$ cat src/rtl/pipe_regfile_sb.sv
// pipe_regfile_sb: multi-read-port register file with an integrated
// busy-bit scoreboard. Tracks registers that have an issued producer not yet
// written back, reports per-port busy flags, and keeps a live count of busy
// registers.
// Optional feature macro: RF_BYPASS_EN -- when defined, a read port addressing
// the register being written this cycle returns wdata combinationally.
module pipe_regfile_sb #(
  parameter int DATA_W   = 32,
  parameter int ADDR_W   = 5,
  parameter int NUM_RD   = 2,
  parameter int ZERO_REG = 1
) (
  input  logic                     clk,
  input  logic                     rst,
  input  logic [NUM_RD*ADDR_W-1:0] raddr,
  output logic [NUM_RD*DATA_W-1:0] rdata,
  output logic [NUM_RD-1:0]        rbusy,
  input  logic                     wen,
  input  logic [ADDR_W-1:0]        waddr,
  input  logic [DATA_W-1:0]        wdata,
  input  logic                     iss_en,
  input  logic [ADDR_W-1:0]        iss_addr,
  output logic [ADDR_W:0]          busy_cnt
);

  localparam int DEPTH = 1 << ADDR_W;

  logic [DATA_W-1:0] r_mem [DEPTH];
  logic [DEPTH-1:0]  r_busy;
  logic [ADDR_W:0]   r_busy_cnt;

  logic w_wr_ok;
  logic w_iss_ok;
  logic w_cnt_inc;
  logic w_cnt_dec;

  // Register 0 is hardwired when ZERO_REG is set, so writes and issues to it
  // are dropped before they can touch state.
  assign w_wr_ok  = wen    && !((ZERO_REG != 0) && (waddr    == '0));
  assign w_iss_ok = iss_en && !((ZERO_REG != 0) && (iss_addr == '0));

  // Counter deltas mirror the busy-bit transitions exactly. A same-address
  // write+issue never decrements, since the issue keeps (or makes) it busy.
  assign w_cnt_inc = w_iss_ok && !r_busy[iss_addr];
  assign w_cnt_dec = w_wr_ok && r_busy[waddr] &&
                     !(w_iss_ok && (iss_addr == waddr));

  // Architectural register storage, cleared on reset.
  always_ff @(posedge clk or posedge rst) begin
    if (rst) begin
      for (int i = 0; i < DEPTH; i++) begin
        r_mem[i] <= '0;
      end
    end else if (w_wr_ok) begin
      r_mem[waddr] <= wdata;
    end
  end

  // Busy bits: writeback clears, issue sets; issue is applied last so a newer
  // producer wins on a same-address collision.
  always_ff @(posedge clk or posedge rst) begin
    if (rst) begin
      r_busy <= '0;
    end else begin
      if (w_wr_ok) begin
        r_busy[waddr] <= 1'b0;
      end
      if (w_iss_ok) begin
        r_busy[iss_addr] <= 1'b1;
      end
    end
  end

  // Population count of busy bits, tracked incrementally.
  always_ff @(posedge clk or posedge rst) begin
    if (rst) begin
      r_busy_cnt <= '0;
    end else begin
      r_busy_cnt <= r_busy_cnt + {{ADDR_W{1'b0}}, w_cnt_inc}
                                - {{ADDR_W{1'b0}}, w_cnt_dec};
    end
  end

  assign busy_cnt = r_busy_cnt;

  // Independent combinational read ports; aliasing between ports is allowed.
  for (genvar g = 0; g < NUM_RD; g++) begin : g_rd
    logic [ADDR_W-1:0] w_ra;
    logic              w_zero;
    logic              w_byp;
    logic [DATA_W-1:0] w_rd;
    logic              w_rb;

    assign w_ra   = raddr[g*ADDR_W +: ADDR_W];
    assign w_zero = (ZERO_REG != 0) && (w_ra == '0);
`ifdef RF_BYPASS_EN
    assign w_byp  = w_wr_ok && (w_ra == waddr);
`else
    assign w_byp  = 1'b0;
`endif

    // Bypassed reads see the writeback as completed; only a same-cycle issue
    // to the same register keeps the port busy.
    assign w_rd = w_zero ? '0 :
                  w_byp  ? wdata :
                           r_mem[w_ra];
    assign w_rb = w_zero ? 1'b0 :
                  w_byp  ? (w_iss_ok && (iss_addr == w_ra)) :
                           r_busy[w_ra];

    assign rdata[g*DATA_W +: DATA_W] = w_rd;
    assign rbusy[g]                  = w_rb;
  end

endmodule

$ cat config.mk
export PLATFORM = ihp-sg13g2
export DESIGN_NAME = pipe_regfile_sb
export DESIGN_NICKNAME = d
export VERILOG_FILES = /design/src/rtl/pipe_regfile_sb.sv
export SDC_FILE = /design/constraint.sdc
export NUM_CORES = 2
export LEC_CHECK = 0
export BUFFER_PORTS_ARGS = -buffer_cell sg13g2_buf_1
export CAP_MARGIN = 20
export CORE_MARGIN = 22
export CORE_UTILIZATION = 35
export DETAILED_ROUTE_END_ITERATION = 16
export GPL_ROUTABILITY_DRIVEN = 1
export PLACE_DENSITY = 0.5
export SYNTH_ARGS = -nofsm -noshare
export SYNTH_HDL_FRONTEND = slang
export SYNTH_SLANG_ARGS = --single-unit
$ cat constraint.sdc
create_clock -name clk -period 29.8 [get_ports clk]
set_input_delay 5.96 -clock clk [delete_from_list [all_inputs] [get_ports clk]]
set_output_delay 5.96 -clock clk [all_outputs]
set_load 0.02 [all_outputs]
$ cat ihp-sg13g2_excerpts/config.mk
# From ihp-sg13g2/config.mk (excerpt)
# A value set with ?= is a default, which the design's own settings replace.
export DONT_USE_CELLS += \
sg13g2_lgcp_1 \
sg13g2_sighold \
sg13g2_slgcp_1 \
sg13g2_dfrbp_2
export MIN_ROUTING_LAYER    ?= Metal2
export MAX_ROUTING_LAYER    ?= Metal5
$ cat ihp-sg13g2_excerpts/tech.lef
# From ihp-sg13g2/lef/sg13g2_tech.lef (excerpt)
LAYER Metal2
  TYPE ROUTING ;
  DIRECTION VERTICAL ;
  PITCH 0.48 ;
  WIDTH 0.20 ;
END Metal2
LAYER Metal3
  TYPE ROUTING ;
  DIRECTION HORIZONTAL ;
  PITCH 0.42 ;
  WIDTH 0.20 ;
END Metal3
LAYER Metal4
  TYPE ROUTING ;
  DIRECTION VERTICAL ;
  PITCH 0.48 ;
  WIDTH 0.20 ;
END Metal4
LAYER Metal5
  TYPE ROUTING ;
  DIRECTION HORIZONTAL ;
  PITCH 0.42 ;
  WIDTH 0.20 ;
END Metal5
# From ihp-sg13g2/lef/sg13g2_stdcell.lef (excerpt)
SITE CoreSite
  CLASS CORE ;
  SIZE 0.48 BY 3.78 ;
END CoreSite
$ cat ihp-sg13g2_excerpts/setRC.tcl
# From ihp-sg13g2/setRC.tcl (excerpt)
# kohm/um and pF/um, for estimates until the routed wires are extracted.
set_layer_rc -layer Metal2 -resistance 2.53519E-03 -capacitance 1.69121E-04
set_layer_rc -layer Metal3 -resistance 1.54329E-03 -capacitance 1.82832E-04
set_layer_rc -layer Metal4 -resistance 6.31424E-04 -capacitance 1.66454E-04
set_layer_rc -layer Metal5 -resistance 6.84051E-04 -capacitance 8.57431E-05
set_wire_rc -signal -resistance 2.07259E-03 -capacitance 1.73072E-04
set_wire_rc -clock -resistance 2.48603E-03 -capacitance 1.44812E-04
$ cat ihp-sg13g2_excerpts/cells.lib
/* An excerpt, not the whole library; the values are those that the flow read. It holds, for a
   selection of cell families, the type with the most total area after synthesis. Some cells of the
   worst setup path after layout are included. Some of that path's arcs have their delay table, with
   only the index points near the path's slews and loads. Of an arc's conditions, only those that
   set its delay on the path are kept. The other tables are samples, cut to their first index
   points. Other cells, attributes and tables are omitted. */
/* ihp-sg13g2/lib/sg13g2_stdcell_typ_1p20V_25C.lib */
library (sg13g2_stdcell_typ_1p20V_25C) {
  delay_model : table_lookup;
  capacitive_load_unit (1,pf);
  leakage_power_unit : "1pW";
  time_unit : "1ns";
  voltage_unit : "1V";
  nom_temperature : 25;
  nom_voltage : 1.2;
  operating_conditions (sg13g2_stdcell_typ_1p20V_25C) {
    process : 1;
    temperature : 25;
    voltage : 1.2;
  }
  lu_table_template (TIMING_DELAY_7x7ds1) {
    variable_1 : input_net_transition;
    variable_2 : total_output_net_capacitance;
  }
  power_lut_template (passive_POWER_7x1ds1) {
    variable_1 : input_transition_time;
  }
  cell (sg13g2_a22oi_1) {
    area : 10.8486;
    cell_leakage_power : 138.865;
    pin (Y) {
      direction : "output";
      function : "!((A1*A2)+(B1*B2))";
    }
    pin (A1) {
      direction : "input";
      capacitance : 0.00310361;
    }
    pin (A2) {
      direction : "input";
      capacitance : 0.00309569;
    }
    pin (B1) {
      direction : "input";
      capacitance : 0.00303787;
    }
    pin (B2) {
      direction : "input";
      capacitance : 0.00301539;
    }
  }
  cell (sg13g2_buf_1) {
    area : 7.2576;
    cell_leakage_power : 110.317;
    pin (X) {
      direction : "output";
      function : "A";
      timing () {
        related_pin : "A";
        timing_sense : positive_unate;
        timing_type : combinational;
        cell_rise (TIMING_DELAY_7x7ds1) {
          index_1 ("0.0186, 0.0966, 0.174, 0.3294");
          index_2 ("0.001, 0.0234, 0.039, 0.0648, 0.108, 0.18");
          values ( \
            "0.0497009, 0.115315, 0.158891, 0.230819, 0.350969, 0.551218", \
            "0.0829743, 0.149228, 0.192875, 0.26469, 0.385024, 0.585176", \
            "0.103788, 0.170779, 0.214343, 0.286279, 0.406452, 0.606907", \
            "0.132908, 0.202704, 0.246186, 0.317797, 0.437829, 0.63809" \
          );
        }
        cell_fall (TIMING_DELAY_7x7ds1) {
          index_1 ("0.0966, 0.174, 0.3294");
          index_2 ("0.001, 0.0234, 0.039, 0.0648");
          values ( \
            "0.0854813, 0.142136, 0.177085, 0.234525", \
            "0.105421, 0.163464, 0.198522, 0.256115", \
            "0.132725, 0.194589, 0.229552, 0.287209" \
          );
        }
      }
    }
    pin (A) {
      direction : "input";
      capacitance : 0.00226339;
    }
  }
  cell (sg13g2_dfrbpq_1) {
    area : 48.9888;
    cell_leakage_power : 510.516;
    pin (Q) {
      direction : "output";
      function : "IQ";
    }
    pin (CLK) {
      direction : "input";
      capacitance : 0.00276968;
      internal_power () {
        rise_power (passive_POWER_7x1ds1) {
          index_1 ("0.0186, 0.0966");
          values ( \
            "0.0110468, 0.0106605" \
          );
        }
      }
    }
    pin (D) {
      direction : "input";
      capacitance : 0.00141962;
    }
    pin (RESET_B) {
      direction : "input";
      capacitance : 0.00508666;
    }
    ff (IQ,IQN) {
      clear : "RESET_B'";
      clocked_on : "CLK";
      next_state : "D";
    }
  }
  cell (sg13g2_mux2_1) {
    area : 18.144;
    cell_leakage_power : 246.339;
    pin (X) {
      direction : "output";
      function : "(!S*A0)+(S*A1)";
      timing () {
        related_pin : "A1";
        timing_sense : positive_unate;
        timing_type : combinational;
        cell_fall (TIMING_DELAY_7x7ds1) {
          index_1 ("0.0186, 0.0966");
          index_2 ("0.001, 0.0234");
          values ( \
            "0.0969935, 0.171768", \
            "0.128675, 0.204437" \
          );
        }
      }
    }
    pin (A0) {
      direction : "input";
      capacitance : 0.00278055;
    }
    pin (A1) {
      direction : "input";
      capacitance : 0.00288461;
    }
    pin (S) {
      direction : "input";
      capacitance : 0.00505031;
    }
  }
  cell (sg13g2_mux4_1) {
    area : 38.1024;
    pin (X) {
      direction : "output";
      function : "(A0*(!S0*!S1))+(A1*(S0*!S1))+(A2*(!S0*S1))+(A3*(S0*S1))";
      timing () {
        related_pin : "A3";
        timing_sense : positive_unate;
        timing_type : combinational;
        cell_fall (TIMING_DELAY_7x7ds1) {
          index_1 ("0.0186, 0.0966");
          index_2 ("0.001, 0.0234, 0.039");
          values ( \
            "0.171646, 0.252591, 0.292632", \
            "0.202228, 0.283032, 0.323331" \
          );
        }
      }
      timing () {
        related_pin : "S0";
        timing_sense : negative_unate;
        timing_type : combinational;
        when : "(A2 * !A3 * S1)";
        cell_fall (TIMING_DELAY_7x7ds1) {
          index_1 ("0.0966, 0.174, 0.3294");
          index_2 ("0.001, 0.0234");
          values ( \
            "0.234428, 0.315231", \
            "0.259685, 0.3404", \
            "0.296848, 0.377372" \
          );
        }
      }
    }
    pin (A0) {
      direction : "input";
      capacitance : 0.0027824;
    }
    pin (A1) {
      direction : "input";
      capacitance : 0.00275974;
    }
    pin (A2) {
      direction : "input";
      capacitance : 0.00278105;
    }
    pin (A3) {
      direction : "input";
      capacitance : 0.00284281;
    }
    pin (S0) {
      direction : "input";
      capacitance : 0.00824878;
    }
    pin (S1) {
      direction : "input";
      capacitance : 0.00501805;
    }
  }
  cell (sg13g2_o21ai_1) {
    area : 9.072;
    cell_leakage_power : 126.64;
    pin (Y) {
      direction : "output";
      function : "!((A1+A2)*B1)";
    }
    pin (A1) {
      direction : "input";
      capacitance : 0.00337155;
    }
    pin (A2) {
      direction : "input";
      capacitance : 0.0033406;
    }
    pin (B1) {
      direction : "input";
      capacitance : 0.00320963;
    }
  }
}
# == The excerpt's cells in the synthesized netlist ==
# synth_cell_usage
cell,n,area_um2
dfrbpq_1,1029,50409.5
mux2_1,1191,21609.5
mux4_1,523,19927.6
buf_1,243,1763.6
a22oi_1,89,965.5
o21ai_1,93,843.7
types not in the excerpt (27),691,6983.6
all cells,3859,102503.0

# == Slew, load and delay along the final worst setup path ==
# Extracted parasitics: loads include the wires, and delays are computed at the effective capacitance, not at the whole load.
# layout_launch
path_kind,input-to-output
port_arrival_ns,5.9600
# layout_arcs
cell,pins,edge_in_out,wire_delay_in_ns,input_transition_ns,load_pF,arc_delay_ns,t_out_ns
buf_1,A to X,rise to rise,0.0000,0.0001,0.0195,0.0956,6.0556
buf_1,A to X,rise to rise,0.0005,0.0864,0.0676,0.2659,6.3219
buf_1,A to X,rise to rise,0.0036,0.2793,0.0674,0.3133,6.6388
buf_1,A to X,rise to rise,0.0003,0.2784,0.0550,0.2794,6.9185
buf_1,A to X,rise to rise,0.0016,0.2290,0.0728,0.3173,7.2374
buf_1,A to X,rise to rise,0.0047,0.3001,0.0468,0.2612,7.5033
buf_1,A to X,rise to rise,0.0010,0.1961,0.0540,0.2596,7.7639
buf_1,A to X,rise to rise,0.0019,0.2246,0.0596,0.2814,8.0471
buf_1,A to X,rise to rise,0.0005,0.2473,0.0451,0.2460,8.2936
buf_1,A to X,rise to rise,0.0004,0.1890,0.0456,0.2354,8.5294
buf_1,A to X,rise to rise,0.0006,0.1908,0.0666,0.2935,8.8234
buf_1,A to X,rise to rise,0.0020,0.2751,0.0638,0.3028,9.1283
mux4_1,S0 to X,rise to fall,0.0023,0.2643,0.0051,0.2959,9.4265
mux2_1,A1 to X,fall to fall,0.0000,0.0492,0.0050,0.1228,9.5494
mux4_1,A3 to X,fall to fall,0.0000,0.0412,0.0360,0.2929,9.8423
buf_1,A to X,fall to fall,0.0020,0.1412,0.0273,0.1628,10.0071
# layout_path_end
arrival_ns,10.0076
required_time_ns,23.8400
setup_slack_ns,13.8324

==> metrics.md <==
| Metric | Value |
|---|---|
| Outcome | complete, but fails checks |
| Violations in the final reports | max-fanout violations |
| Post-CTS Setup Inserts | 0 |
| Main synth FF type | dfrbpq_1 |
| Metal4 wire length | 3730 um |
| Core ar. | 290000 um^2 |
| Sequential share of the synthesized area | 49.2% |
| Filler instances | 16800 |
| RSZ-0062 raised after global routing | no |
| Power share of the clock group | 31.3% |
| Worst vdd ir | 0.703 mV |
| Distinct cells, synth | 33 |
| TritonCTS clock tree | done |
| Inserted Clock Buffers | 178 |
| DRC viols | 0 |
| Combinational share of power | 13.4% |
| Avg WL per Cell | 62.4 um |
| Post-synthesis mux area share | 40.5% |
| Area fraction in compound gates after synthesis | 2.79% |
| Largest family of logic cells by synthesized area | multiplexers |
| Post-Syn Nets | 3915 |
| CP Launch Type | primary input |
| Largest net degree at the start of global routing | 17 |
| Drt via density | 8.12 |
| Total wire length | 272000 um |
| Via count | 35300 |
| Hold Vio Cnt, Final | 0 |
| WHS Path Cells | 1 |
| CP arrival | 10010 ps |
| Clock buffer depth | 4 |
| Internal power | 3.44 mW |
| First-pass GRT wire length | 374000 um |
| Num ports | 128 |
| Synth Warn # | 1 |
| Vias in the first global route | 38500 |
| Worst-Skew Late Latency | 420 ps |
| Final setup vio count | 0 |
| Metal3 routed WL | 128000 um |
| Placer Congestion | 0.472 |
| Routed length on Metal2 | 139000 um |
| Min-Delay Path Class | reg2reg |
| Top post-synthesis cells by area | dfrbpq_1 (49%), mux2_1 (21%), mux4_1 (19%), buf_1 (1.7%), buf_2 (1.6%) |
| Top cell type by total area after synthesis | dfrbpq_1 |
| Post-synthesis xor/xnor area fraction | 0.156% |
| DIE WIDTH | 585 um |
| Initial Util | 35.3% |
| Commonest cells after routing, fill and taps aside | mux2_1 (1191), dfrbpq_1 (1029), buf_1 (834), mux4_1 (523), buf_16 (179) |
| Overall routing resource usage | 9.98% |
| Final period util | 53.6% |
| Seq pwr share | 55.4% |
| Measured slew at the worst slew-check pin | 1610 ps |
| Net switching power | 0.828 mW |
| Layout cell share with drive strength beyond 1 | 4.23% |
| WS Path Type | in2out |
| DRT Pass-1 Iters | 6 |
| Gates resized, CTS repair | 0 |
| Simple-Gate Fraction of Synth Area | 2.11% |
| Pleak | 12000 nW |
| Flops & latches, synth | 1029 |
| Tap Count | 0 |
| Netlist Area Pre-Place | 103000 um^2 |
| Chip height | 585 um |
| Total Nets Final | 4405 |
| Synth-to-layout area growth | 8.93% |
| Sw Share | 19.4% |
| H-Tree Depth | 5 |
| Max-fanout violation count | 1 |
| CP required | 23840 ps |
| Die ar. | 342000 um^2 |
| Power Density | 38.3 nW/um^2 |
| Total power | 4.28 mW |
| Worst clock skew | 3.00 ps |
| Cell count after synthesis | 3859 |
| DR iter-0 viols | 1843 |
| FMAX | 0.0626 GHz |
| Relative slew slack | 35.9% |
| Commonest non-fill, non-tap cell in the layout | mux2_1 |
| Final antenna-violating net count | 0 |
| Cts hold-fix bufs | 0 |
| CP max FO | 8 |
| Post-DP HPWL | 200000 um |
| Setup_tns | 0 ps |
| Initial antenna violation count | 8 |
| Max Slew Vio Count | 0 |
| Max-Cap Viols | 0 |
| Avg Inst Size Synth | 26.6 um^2 |
| Clock Sinks | 1029 |
| Synth top area share | 49.2% |
| Number of cell rows | 142 |
| Period minus WS final | 15970 ps |
| Root buf cell | buf_16 |
| Grt ovf | 0 |
| Worst Reg-to-Reg Cells | 8 |
| Worst setup EP type | output port |
| PortBufs | 127 |
| Worst-path clk slew | 20 ps |
| Max layer used | Metal5 |
metal layers:
layer	global-route usage, %	up-vias
Metal1	-	17000
Metal3	17.0	424
Metal2	23.3	17900
Metal4	0.119	12
Metal5	0	-
flip-flops by register name, summed over array words and instances, names as in the netlist:
register	flops
busy_cnt	6
r_busy	31
r_mem	992
logic make-up (layout without fill, tap and decap cells):
logic type      after synthesis  in the layout
other cells                   0              1
simple gates                254            254
mux                        1714           1714
xor+xnor                     11             11
flops                      1029           1029
buf+inv                     584           1074
compound gates              267            267
synth_stat cells (3+ instances only):
cell type	instances
nor2_1	102
nor3_1	8
mux2_1	1191
o21ai_1	93
xnor2_1	5
or2_1	8
nand3_1	23
and2_1	10
mux4_1	523
a22oi_1	89
buf_4	82
nor2b_1	19
a221oi_1	48
nand2_1	31
dfrbpq_1	1029
buf_8	12
a21oi_1	32
buf_2	184
or3_1	8
xor2_1	6
nand4_1	10
buf_16	3
buf_1	243
nand2b_1	20
a21o_1	4
nor4_1	3
inv_1	60
nand3b_1	7
stage by stage:
stage	area (um^2)	utilization, %	cells	setup WS (ps)	hold WS [ps]
floorplan	103000	-	3859	6410	308
global placement	104000	35.7	4169	13870	270
detailed placement	104000	35.7	4169	13820	270
CTS	112000	38.5	4349	13800	277
global route	112000	38.5	4349	13590	297
finish	112000	38.5	4350	13830	278
worst max-delay path: stages:
cell and delay [ps]:
buf_1 100, buf_1 270, buf_1 310, buf_1 280, buf_1 320, buf_1 260
buf_1 260, buf_1 280, buf_1 250, buf_1 240, buf_1 290, buf_1 300
mux4_1 300, mux2_1 120, mux4_1 290, buf_1 160
power by group through the flow:
stage,clock network [mW],registers (mW),logic (mW)
floorplan,0,2.46,0.453
global placement,0,2.38,0.570
detailed placement,0,2.38,0.570
CTS,1.33,2.37,0.573
global route,1.38,2.39,0.613
finish,1.34,2.37,0.572
final cells by class:
| cell class | instances | area (um^2) | area share (%) |
|---|---|---|---|
| repair buffers | 834 | 6050 | 5.42 |
| inverters | 60 | 327 | 0.292 |
| flip-flops and latches | 1029 | 50400 | 45.1 |
| clock buffers | 180 | 8140 | 7.29 |
| multi-input cells | 2246 | 46700 | 41.8 |
| diodes | 1 | 5.44 | 0.00487 |
path summary, 6_finish.rpt:
kind | to | start | slack (ps)
max reg2reg | busy_cnt[2] | r_busy[10] | 28360
max in group asynchronous | r_mem[575] | rst | 21540
min | busy_cnt[5] | busy_cnt[5] | 280
min reg2reg | busy_cnt[5] | busy_cnt[5] | 280
max | rdata[48] | raddr[7] | 13830
min in group asynchronous | r_mem[528] | rst | 5900
(Power assumes the default switching activity.)
